--- src/rtl/pll_reset_sequencer_if.sv ---
// Lock input, soft request and staged reset outputs of pll_reset_sequencer.
// RSTSEQ_LOSS_CNT_EN adds the lock_loss_cnt signal.
interface pll_reset_sequencer_if;
    logic       pll_locked;
    logic       soft_rst_req;
    logic       sys_rst_n;
    logic       periph_rst_n;
    logic       ready;
`ifdef RSTSEQ_LOSS_CNT_EN
    logic [7:0] lock_loss_cnt;

    modport master (
        output pll_locked, soft_rst_req,
        input  sys_rst_n, periph_rst_n, ready, lock_loss_cnt
    );
    modport slave (
        input  pll_locked, soft_rst_req,
        output sys_rst_n, periph_rst_n, ready, lock_loss_cnt
    );
`else
    modport master (
        output pll_locked, soft_rst_req,
        input  sys_rst_n, periph_rst_n, ready
    );
    modport slave (
        input  pll_locked, soft_rst_req,
        output sys_rst_n, periph_rst_n, ready
    );
`endif
endinterface

--- src/rtl/pll_reset_sequencer.sv ---
// Staged reset release after PLL lock: sys reset first, periph reset after a gap.
// Optional RSTSEQ_LOSS_CNT_EN adds a saturating lock-loss event counter.
module pll_reset_sequencer #(
    parameter int unsigned SYNC_STAGES        = 2,
    parameter int unsigned LOCK_STABLE_CYCLES = 1024,
    parameter int unsigned STAGE_GAP_CYCLES   = 16
) (
    input  logic                  clk,
    input  logic                  rst_n,
    pll_reset_sequencer_if.slave  bus
);
    localparam int unsigned CNT_MAX = (LOCK_STABLE_CYCLES > STAGE_GAP_CYCLES) ?
                                      LOCK_STABLE_CYCLES : STAGE_GAP_CYCLES;
    localparam int unsigned CNT_W   = $clog2(CNT_MAX + 1);

    typedef enum logic [1:0] {
        WAIT_LOCK,
        STABLE,
        REL_SYS,
        RUN
    } state_t;

    logic [SYNC_STAGES-1:0] sync_q;
    logic                   locked_s;
    logic                   abort;
    state_t                 state;
    state_t                 next_state;
    logic [CNT_W-1:0]       cnt;
    logic [CNT_W-1:0]       cnt_next;
    logic                   sys_q;
    logic                   periph_q;

    always_ff @(posedge clk or negedge rst_n) begin
        if (!rst_n) begin
            sync_q <= '0;
        end else begin
            sync_q <= {sync_q[SYNC_STAGES-2:0], bus.pll_locked};
        end
    end

    assign locked_s = sync_q[SYNC_STAGES-1];
    assign abort    = !locked_s || bus.soft_rst_req;

    always_ff @(posedge clk or negedge rst_n) begin
        if (!rst_n) begin
            state <= WAIT_LOCK;
            cnt   <= '0;
        end else begin
            state <= next_state;
            cnt   <= cnt_next;
        end
    end

    // cnt_next stays 0 on every transition, so each state starts counting from zero
    always_comb begin
        next_state = state;
        cnt_next   = '0;
        case (state)
            WAIT_LOCK: begin
                if (locked_s && !bus.soft_rst_req) next_state = STABLE;
            end
            STABLE: begin
                if (abort)
                    next_state = WAIT_LOCK;
                else if (cnt == CNT_W'(LOCK_STABLE_CYCLES - 1))
                    next_state = REL_SYS;
                else
                    cnt_next = cnt + 1'b1;
            end
            REL_SYS: begin
                if (abort)
                    next_state = WAIT_LOCK;
                else if (cnt == CNT_W'(STAGE_GAP_CYCLES - 1))
                    next_state = RUN;
                else
                    cnt_next = cnt + 1'b1;
            end
            RUN: begin
                if (abort) next_state = WAIT_LOCK;
            end
            default: next_state = WAIT_LOCK;
        endcase
    end

    always_ff @(posedge clk or negedge rst_n) begin
        if (!rst_n) begin
            sys_q    <= 1'b0;
            periph_q <= 1'b0;
        end else begin
            sys_q    <= (next_state == REL_SYS) || (next_state == RUN);
            periph_q <= (next_state == RUN);
        end
    end

    assign bus.sys_rst_n    = sys_q;
    assign bus.periph_rst_n = periph_q;
    assign bus.ready        = periph_q;

`ifdef RSTSEQ_LOSS_CNT_EN
    logic [7:0] loss_q;
    logic       loss_evt;

    // Only lock loss out of a released state counts; soft-only exits do not
    assign loss_evt = ((state == REL_SYS) || (state == RUN)) && !locked_s;

    always_ff @(posedge clk or negedge rst_n) begin
        if (!rst_n) begin
            loss_q <= '0;
        end else if (loss_evt && (loss_q != '1)) begin
            loss_q <= loss_q + 8'd1;
        end
    end

    assign bus.lock_loss_cnt = loss_q;
`endif
endmodule

--- src/flat_wrapper.sv ---
// flat-port wrapper written by rule: the top's interface ports become plain ports
module pll_reset_sequencer_flat 
#(
    parameter int unsigned SYNC_STAGES        = 2,
    parameter int unsigned LOCK_STABLE_CYCLES = 1024,
    parameter int unsigned STAGE_GAP_CYCLES   = 16
)
  (clk, rst_n, bus_pll_locked, bus_soft_rst_req, bus_sys_rst_n, bus_periph_rst_n, bus_ready);
  pll_reset_sequencer_if bus_i ();
  input  logic clk;
  input  logic rst_n;
  input wire logic [$bits(bus_i.pll_locked)-1:0] bus_pll_locked;
  input wire logic [$bits(bus_i.soft_rst_req)-1:0] bus_soft_rst_req;
  output wire logic [$bits(bus_i.sys_rst_n)-1:0] bus_sys_rst_n;
  output wire logic [$bits(bus_i.periph_rst_n)-1:0] bus_periph_rst_n;
  output wire logic [$bits(bus_i.ready)-1:0] bus_ready;
  assign bus_i.pll_locked = bus_pll_locked;
  assign bus_i.soft_rst_req = bus_soft_rst_req;
  assign bus_sys_rst_n = bus_i.sys_rst_n;
  assign bus_periph_rst_n = bus_i.periph_rst_n;
  assign bus_ready = bus_i.ready;
  pll_reset_sequencer #(.SYNC_STAGES(SYNC_STAGES), .LOCK_STABLE_CYCLES(LOCK_STABLE_CYCLES), .STAGE_GAP_CYCLES(STAGE_GAP_CYCLES)) u_core (.clk(clk), .rst_n(rst_n), .bus(bus_i));
endmodule
--- config.mk ---
export PLATFORM = ihp-sg13g2
export DESIGN_NAME = pll_reset_sequencer_flat
export DESIGN_NICKNAME = d
export VERILOG_FILES = /design/src/rtl/pll_reset_sequencer_if.sv /design/src/rtl/pll_reset_sequencer.sv /design/src/flat_wrapper.sv
export SDC_FILE = /design/constraint.sdc
export NUM_CORES = 1
export LEC_CHECK = 0
export BUFFER_PORTS_ARGS = -buffer_cell sg13g2_buf_2
export CELL_PAD_IN_SITES_DETAIL_PLACEMENT = 1
export CELL_PAD_IN_SITES_GLOBAL_PLACEMENT = 2
export CORE_ASPECT_RATIO = 0.8
export CORE_UTILIZATION = 29
export DETAILED_ROUTE_END_ITERATION = 8
export GPL_ROUTABILITY_DRIVEN = 0
export PLACE_DENSITY_LB_ADDON = 0.1
export SETUP_SLACK_MARGIN = 0.4
export SYNTH_ARGS = -nofsm -noshare
export SYNTH_HDL_FRONTEND = slang
export SYNTH_SLANG_ARGS = --single-unit
--- constraint.sdc ---
create_clock -name clk -period 1.1 [get_ports clk]
set_input_delay 0.22 -clock clk [delete_from_list [all_inputs] [get_ports clk]]
set_output_delay 0.22 -clock clk [all_outputs]
set_load 0.03 [all_outputs]
==> results of run 1 <==
-- final cells by class --
type,count,area (um2),share of cell area (%)
timing repair buffer,35,337,17.6
sequential,16,804,41.9
clock buffer,8,94.3,4.91
multi-input combinational,53,640,33.4
inverter,8,43.5,2.27
-- worst max-delay path, delay by kind of cell (launching register included) --
| kind | cells | cell delay [ns] |
|---|---|---|
| buffers and inverters | 1 | 0.12 |
| flip-flops | 1 | 0.21 |
| multiplexers | 1 | 0.19 |
| AND/OR/NAND/NOR | 2 | 0.26 |
-- sequential cells by signal, summed over array words and instances, names as in the netlist --
name / flops
u_core.cnt: 11
u_core.sync_q: 2
u_core.bus.periph_rst_n: 1
u_core.bus.sys_rst_n: 1
u_core.state: 1
-- cell usage in the layout, fill, tap and decap left out, drive strengths merged --
master,netlist,final
buf,4,43
dfrbpq,16,16
nor3,9,9
inv,8,8
nor2,8,8
nand3,4,4
nand4,4,4
nor4,4,4
mux2,4,4
xor2,3,3
a21oi,3,3
nand2b,2,2
xnor2,2,2
a21o,2,2
or2,2,2
and4,1,1
a221oi,1,1
o21ai,1,1
or3,1,1
and3,1,1
nand2,1,1
-- power by group --
group | switching (mW) | internal (mW) | total [mW]
Clock | 0.153 | 0.197 | 0.350
Sequential | 0.00157 | 0.792 | 0.793
Combinational | 0.0229 | 0.0124 | 0.0353
Total | 0.177 | 1.00 | 1.18
-- layer usage --
layer   GRT usage, %  vias up  part of all wire, %  routed length, um
Metal1             -      372                    -                  -
Metal2          10.5      321                   54               1550
Metal3          6.42        8                   45               1310
Metal4             0        0                 0.90                 26
Metal5             0        -                    0                  0
-- worst max-delay path by stage --
stage	from	to	slack (ns)
floorplan	u_core.cnt[1]$_DFF_PN0_	u_core.cnt[10]$_DFF_PN0_	0.19
global placement	u_core.cnt[4]$_DFF_PN0_	u_core.cnt[9]$_DFF_PN0_	0.12
detailed placement	bus_soft_rst_req	u_core.cnt[9]$_DFF_PN0_	0.14
CTS	u_core.cnt[5]$_DFF_PN0_	u_core.cnt[10]$_DFF_PN0_	0.22
global route	u_core.cnt[6]$_DFF_PN0_	u_core.cnt[10]$_DFF_PN0_	0.15
finish	u_core.cnt[6]$_DFF_PN0_	u_core.cnt[10]$_DFF_PN0_	0.21
-- metrics by stage --
step	instance area [um2]	setup slack [ns]	power, mW
floorplan	1500	0.187	0.817
global placement	1550	0.122	0.832
detailed placement	1550	0.142	0.831
CTS	1880	0.221	1.19
global route	1920	0.154	1.23
finish	1920	0.208	1.18
-- timing repair --
| item | CTS | global route |
|---|---|---|
| pin swaps | 14 | 10 |
| cloned | 0 | 0 |
| resized for setup | 20 | 2 |
| hold buffers | 0 | 0 |
| setup buffers | 19 | 3 |
| endpoints found under the setup margin | 17 | 17 |
-- cells by family after synthesis --
| logic type | after synthesis | share of synthesized area [%] |
|---|---|---|
| flops | 16 | 54.4 |
| compound gates | 7 | 5.29 |
| mux | 4 | 5.16 |
| simple gates | 37 | 24.9 |
| xor+xnor | 5 | 5.04 |
| buf+inv | 12 | 5.16 |
==> impl_metrics.csv, run 1 <==
group,metric,value,unit
logic_synthesis,synth.top_cell.area_share,54.4,%
status,status,"finished clean",
die,die_w,114,um
timing,slew_headroom,91.2,%
final_layout,drive_above_1_share,33.3,%
final_layout,post-route-util,40.6,%
clocking,cts-htree-levels,2,
global_route,antenna_found_initial,0,
placement,hpwlAfterDp,1.83,mm
timing,finalSetupViolCount,0,
setup_path,crit_chain,"nand4_1 -> buf_2 -> nor4_2 -> mux2_1",
clocking,clk_pin_slew,0.04,ns
final_layout,stdcell_count,120,
die,core-area,4730,um2
setup_path,slowest_delay,0.21,ns
timing,slew_viol_final,0,
clocking,cts_root_buffer,"buf_4",
setup_path,worstPathMaxFanout,4,
timing,hold_viol,0,
global_route,grt_pass1_wl,4.79,mm
route,via_count,701,
clocking,numCtsBuffers,5,
global_route,grt_max_degree,9,
job,cap_viol_max_count,0,
route,routed_wl,2.88,mm
die,row_count,16,
pwr,peakVddDrop,5.53,mV
pwr,p_leak,175,nW
setup_path,reg2reg_depth,4,
worst_hold_path,hold_path_class,"input pin to flip-flop",
timing,fin_setup_tns,0,ns
route,drtAntennaViolNets,0,
worst_hold_path,hold_start,"bus_pll_locked",
logic_synthesis,syn-num-nets,85,
logic_synthesis,yosysTopAreaCell,"dfrbpq_1",
clocking,cts_tree,"done",
global_route,grt_overflow,0,
die,initial_core_util,30.4,%
timing,drv_fanout,0,
setup_path,cp_slowest_cell,"dfrbpq_2",
logic_synthesis,synth_top_cells_by_count,"dfrbpq_1 (16), nor3_1 (9), inv_1 (8), nor2_1 (8)",
die,io_pins,7,
route,drc,0,
timing,rsz0062_at_grt,"true",
route,first_iter_violations,32,
logic_synthesis,yosysWarnings,1,
route,first_pass_iters,4,
setup_path,reg2reg_from,"u_core.cnt[6]$_DFF_PN0_",
worst_hold_path,min_path_cells,1,
logic_synthesis,ys.flop_type,"dfrbpq_1",
final_layout,nets,123,
timing,fin_skew,0.00657,ns
worst_hold_path,hold_path_end,"u_core.sync_q[0]$_DFF_PN0_",
setup_path,cp.arrival,0.97,ns
logic_synthesis,synth_cells,81,
logic_synthesis,post_synth.cell_area_avg,17.8,um2
placement,port_buffers,6,
global_route,grt_pass1_vias,773,
die,well_tap_count,0,
timing,fin_crit_sh,81.1,%
final_layout,fillCellCount,334,
logic_synthesis,yosysMostFrequentCell,"dfrbpq_1",
route,vias_per_cell,5.84,
die,dieHeight,98.0,um
setup_path,worstPathRequired,1.18,ns
clocking,cts.sinks,16,
timing,worst_hold_slack,0.117,ns
route,wire_per_inst,24.0,um
final_layout,syn_to_final_growth,33.2,%
logic_synthesis,synthTopCellsByArea,"dfrbpq_1 (54%), nor3_1 (5.7%), nor2_1 (4.0%)",
die,die-area,11200,um2
setup_path,cp-start-kind,"flip-flop",
clocking,clockBufferDepth,2,
setup_path,path_class,"flip-flop to flip-flop",
placement,dp_cells,90,
logic_synthesis,synth-seq-cells,16,
global_route,grt_usage,4.11,%
timing,tightest_slew,0.220,ns
timing,clock.fmax,1120,MHz
timing,fin_crit,0.892,ns
clocking,worstSkewPairLatency,0.19,ns
logic_synthesis,seq_area_frac_synth,54.4,%
pwr,power.density,614,nW/um2
setup_path,setup.reg_to_reg.worst_slack,0.21,ns
logic_synthesis,synth_area,1440,um2
setup_path,critPathCaptureType,"flip-flop",
logic_synthesis,ys_types,24,
setup_path,r2r-end,"u_core.cnt[10]$_DFF_PN0_",
final_layout,num_antenna_cells,0,
Power figures use the tool's default switching activity.
==> run 2, diff against run 1 <==
- clock period: 1.1 -> 0.8 ns (I/O delays scaled with it)
==> run 2 against run 1 <==
Effect of this change: the run now ends with negative setup slack unresolved; total power grew 38%; die area is the same; via count grew 0.29%; non-clock buffer count grew 8; critical path depth is the same; first-iteration DRC count shrank 25%; worst setup slack lost 0.29 ns; cell count grew 6.7%; maximum frequency grew 0.59%; routed wire length shrank 0.24%; register-to-register slack lost 0.29 ns; count of clock-buffer cells in the layout is the same; critical path type unchanged; largest cell class unchanged.
==> impl_metrics.csv, run 2 (same netlist as run 1, synthesis figures left out) <==
group,metric,value,unit
setup_path,cp-start-kind,"flip-flop",
global_route,grt_usage,4.09,%
setup_path,r2r-end,"u_core.cnt[10]$_DFF_PN0_",
die,io_pins,7,
placement,preCtsSetupSlack,-0.115,ns
setup_path,slowest_delay,0.20,ns
final_layout,syn_to_final_growth,41.4,%
final_layout,drive_above_1_share,32.0,%
route,first_iter_violations,24,
setup_path,crit_chain,"nand4_1 -> buf_4 -> nor4_2 -> mux2_1",
final_layout,reg_top3,"u_core.cnt (11), u_core.sync_q (2)",
timing,clock.fmax,1130,MHz
timing,fin_crit,0.887,ns
route,drc,0,
final_layout,mostFrequentLayoutCells,"buf_1 (31), buf_4 (9), dfrbpq_2 (9)",
die,dieHeight,98.0,um
route,via_count,703,
worst_hold_path,hold_path_class,"input pin to flip-flop",
route,wl_metal2,1.46,mm
status,status,"complete, but fails checks",
placement,dpl_cell_area,1770,um2
global_route,grt_max_degree,9,
job,cap_viol_max_count,0,
clocking,cts_tree,"done",
timing,finalSetupViolCount,10,
global_route,grt_pass1_wl,4.79,mm
status,violations,"negative setup slack",
global_route,antenna_found_initial,0,
die,row_count,16,
timing,hold_viol,0,
global_route,grt_pass1_vias,795,
setup_path,cp_slowest_cell,"dfrbpq_2",
setup_path,crit_end,"u_core.cnt[10]$_DFF_PN0_",
route,routed_wl,2.88,mm
setup_path,worstSetupStartpoint,"u_core.cnt[6]$_DFF_PN0_",
route,wire_per_inst,22.5,um
final_layout,num_antenna_cells,0,
final_layout,nets,131,
clocking,worstSkewPairLatency,0.18,ns
setup_path,worstPathMaxFanout,3,
final_layout,layout_commonest_cell,"buf_1",
setup_path,cp.arrival,0.96,ns
final_layout,largest-register,"u_core.cnt",
clocking,clk_pin_slew,0.04,ns
final_layout,seqCellArea,800,um2
timing,tightest_slew,0.163,ns
placement,port_buffers,6,
pwr,peakVddDrop,5.22,mV
die,initial_core_util,30.4,%
setup_path,path_class,"flip-flop to flip-flop",
die,core-area,4730,um2
global_route,grt_overflow,0,
final_layout,largest_register_ffs,11,
timing,fin_setup_tns,-0.541,ns
final_layout,fillCellCount,326,
timing,fin_skew,0.00370,ns
placement,hpwlAfterDp,2.18,mm
timing,slew_viol_final,0,
clocking,numCtsBuffers,5,
setup_path,critPathCaptureType,"flip-flop",
setup_path,worstPathRequired,0.87,ns
pwr,p_leak,170,nW
timing,rsz0062_at_grt,"true",
timing,slew_headroom,93.5,%
clocking,cts-htree-levels,2,
route,wl_metal3,1.41,mm
setup_path,reg2reg_depth,4,
die,die-area,11200,um2
setup_path,reg2reg_from,"u_core.cnt[6]$_DFF_PN0_",
route,vias_per_cell,5.49,
pwr,power.density,799,nW/um2
clocking,clockBufferDepth,2,
worst_hold_path,hold_start,"bus_pll_locked",
die,well_tap_count,0,
timing,fin_ws,-0.0866,ns
final_layout,multiInputGateArea,630,um2
setup_path,setup.reg_to_reg.worst_slack,-0.09,ns
timing,drv_fanout,0,
timing,fin_crit_sh,111,%
final_layout,fin_area,2040,um2
route,drtAntennaViolNets,0,
clocking,cts.sinks,16,
die,die_w,114,um
route,wl_metal4,0,um
clocking,cts_root_buffer,"buf_4",
route,first_pass_iters,3,
-- run 2: cell count changes in the layout (fill, tap and decap cells not counted), sizes merged --
cell  delta
buf      +8
-- run 2: worst min path at each step --
stage	end	slack (ns)	cells after the start
floorplan	u_core.sync_q[1]$_DFF_PN0_	0.18	0
global placement	u_core.sync_q[1]$_DFF_PN0_	0.19	0
detailed placement	u_core.sync_q[1]$_DFF_PN0_	0.19	0
CTS	u_core.sync_q[0]$_DFF_PN0_	0.06	1
global route	u_core.sync_q[0]$_DFF_PN0_	0.04	1
finish	u_core.sync_q[0]$_DFF_PN0_	0.06	1
-- run 2: worst max-delay path, delay by kind of cell (launching register included) --
family	cells	cell delay (ns)
buf+inv	1	0.11
flops	1	0.20
mux	1	0.19
simple gates	2	0.28
-- run 2: per-stage QoR --
step | utilization (%) | std cells | hold slack, ns | total power [mW]
2_1_floorplan | - | 81 | 0.184 | 1.12
3_3_place_gp | 37.5 | 116 | 0.189 | 1.16
3_5_place_dp | 37.5 | 116 | 0.194 | 1.16
4_1_cts | 42.5 | 128 | 0.0573 | 1.64
5_1_grt | 43.1 | 128 | 0.0447 | 1.68
6_report | 43.1 | 128 | 0.0600 | 1.63
-- run 2: cell type report --
class / instances / share of cell area, %
multi-input combinational: 53 / 30.9
timing repair buffer: 43 / 23.1
sequential: 16 / 39.3
inverter: 8 / 2.14
clock buffer: 8 / 4.63
-- run 2: power breakdown --
part	internal, mW	switching (mW)	total, mW
Combinational	0.0247	0.0320	0.0567
Clock	0.271	0.209	0.480
Sequential	1.09	0.00219	1.09
Total	1.38	0.243	1.63
-- run 2: timing repair --
action / in CTS / in global routing
gates cloned: 0 / 0
setup endpoints to repair: 21 / 17
hold buffers: 0 / 0
hold endpoints to repair: 0 / 0
gates resized for setup: 18 / 3
pin swaps: 11 / 3
setup buffers: 4 / 0
-- run 2: routing by layer --
metal   share of wire, %  global-route usage (%)
Metal5                 0                       0
Metal4                 0                       0
Metal3                49                    7.18
Metal2                51                    9.42
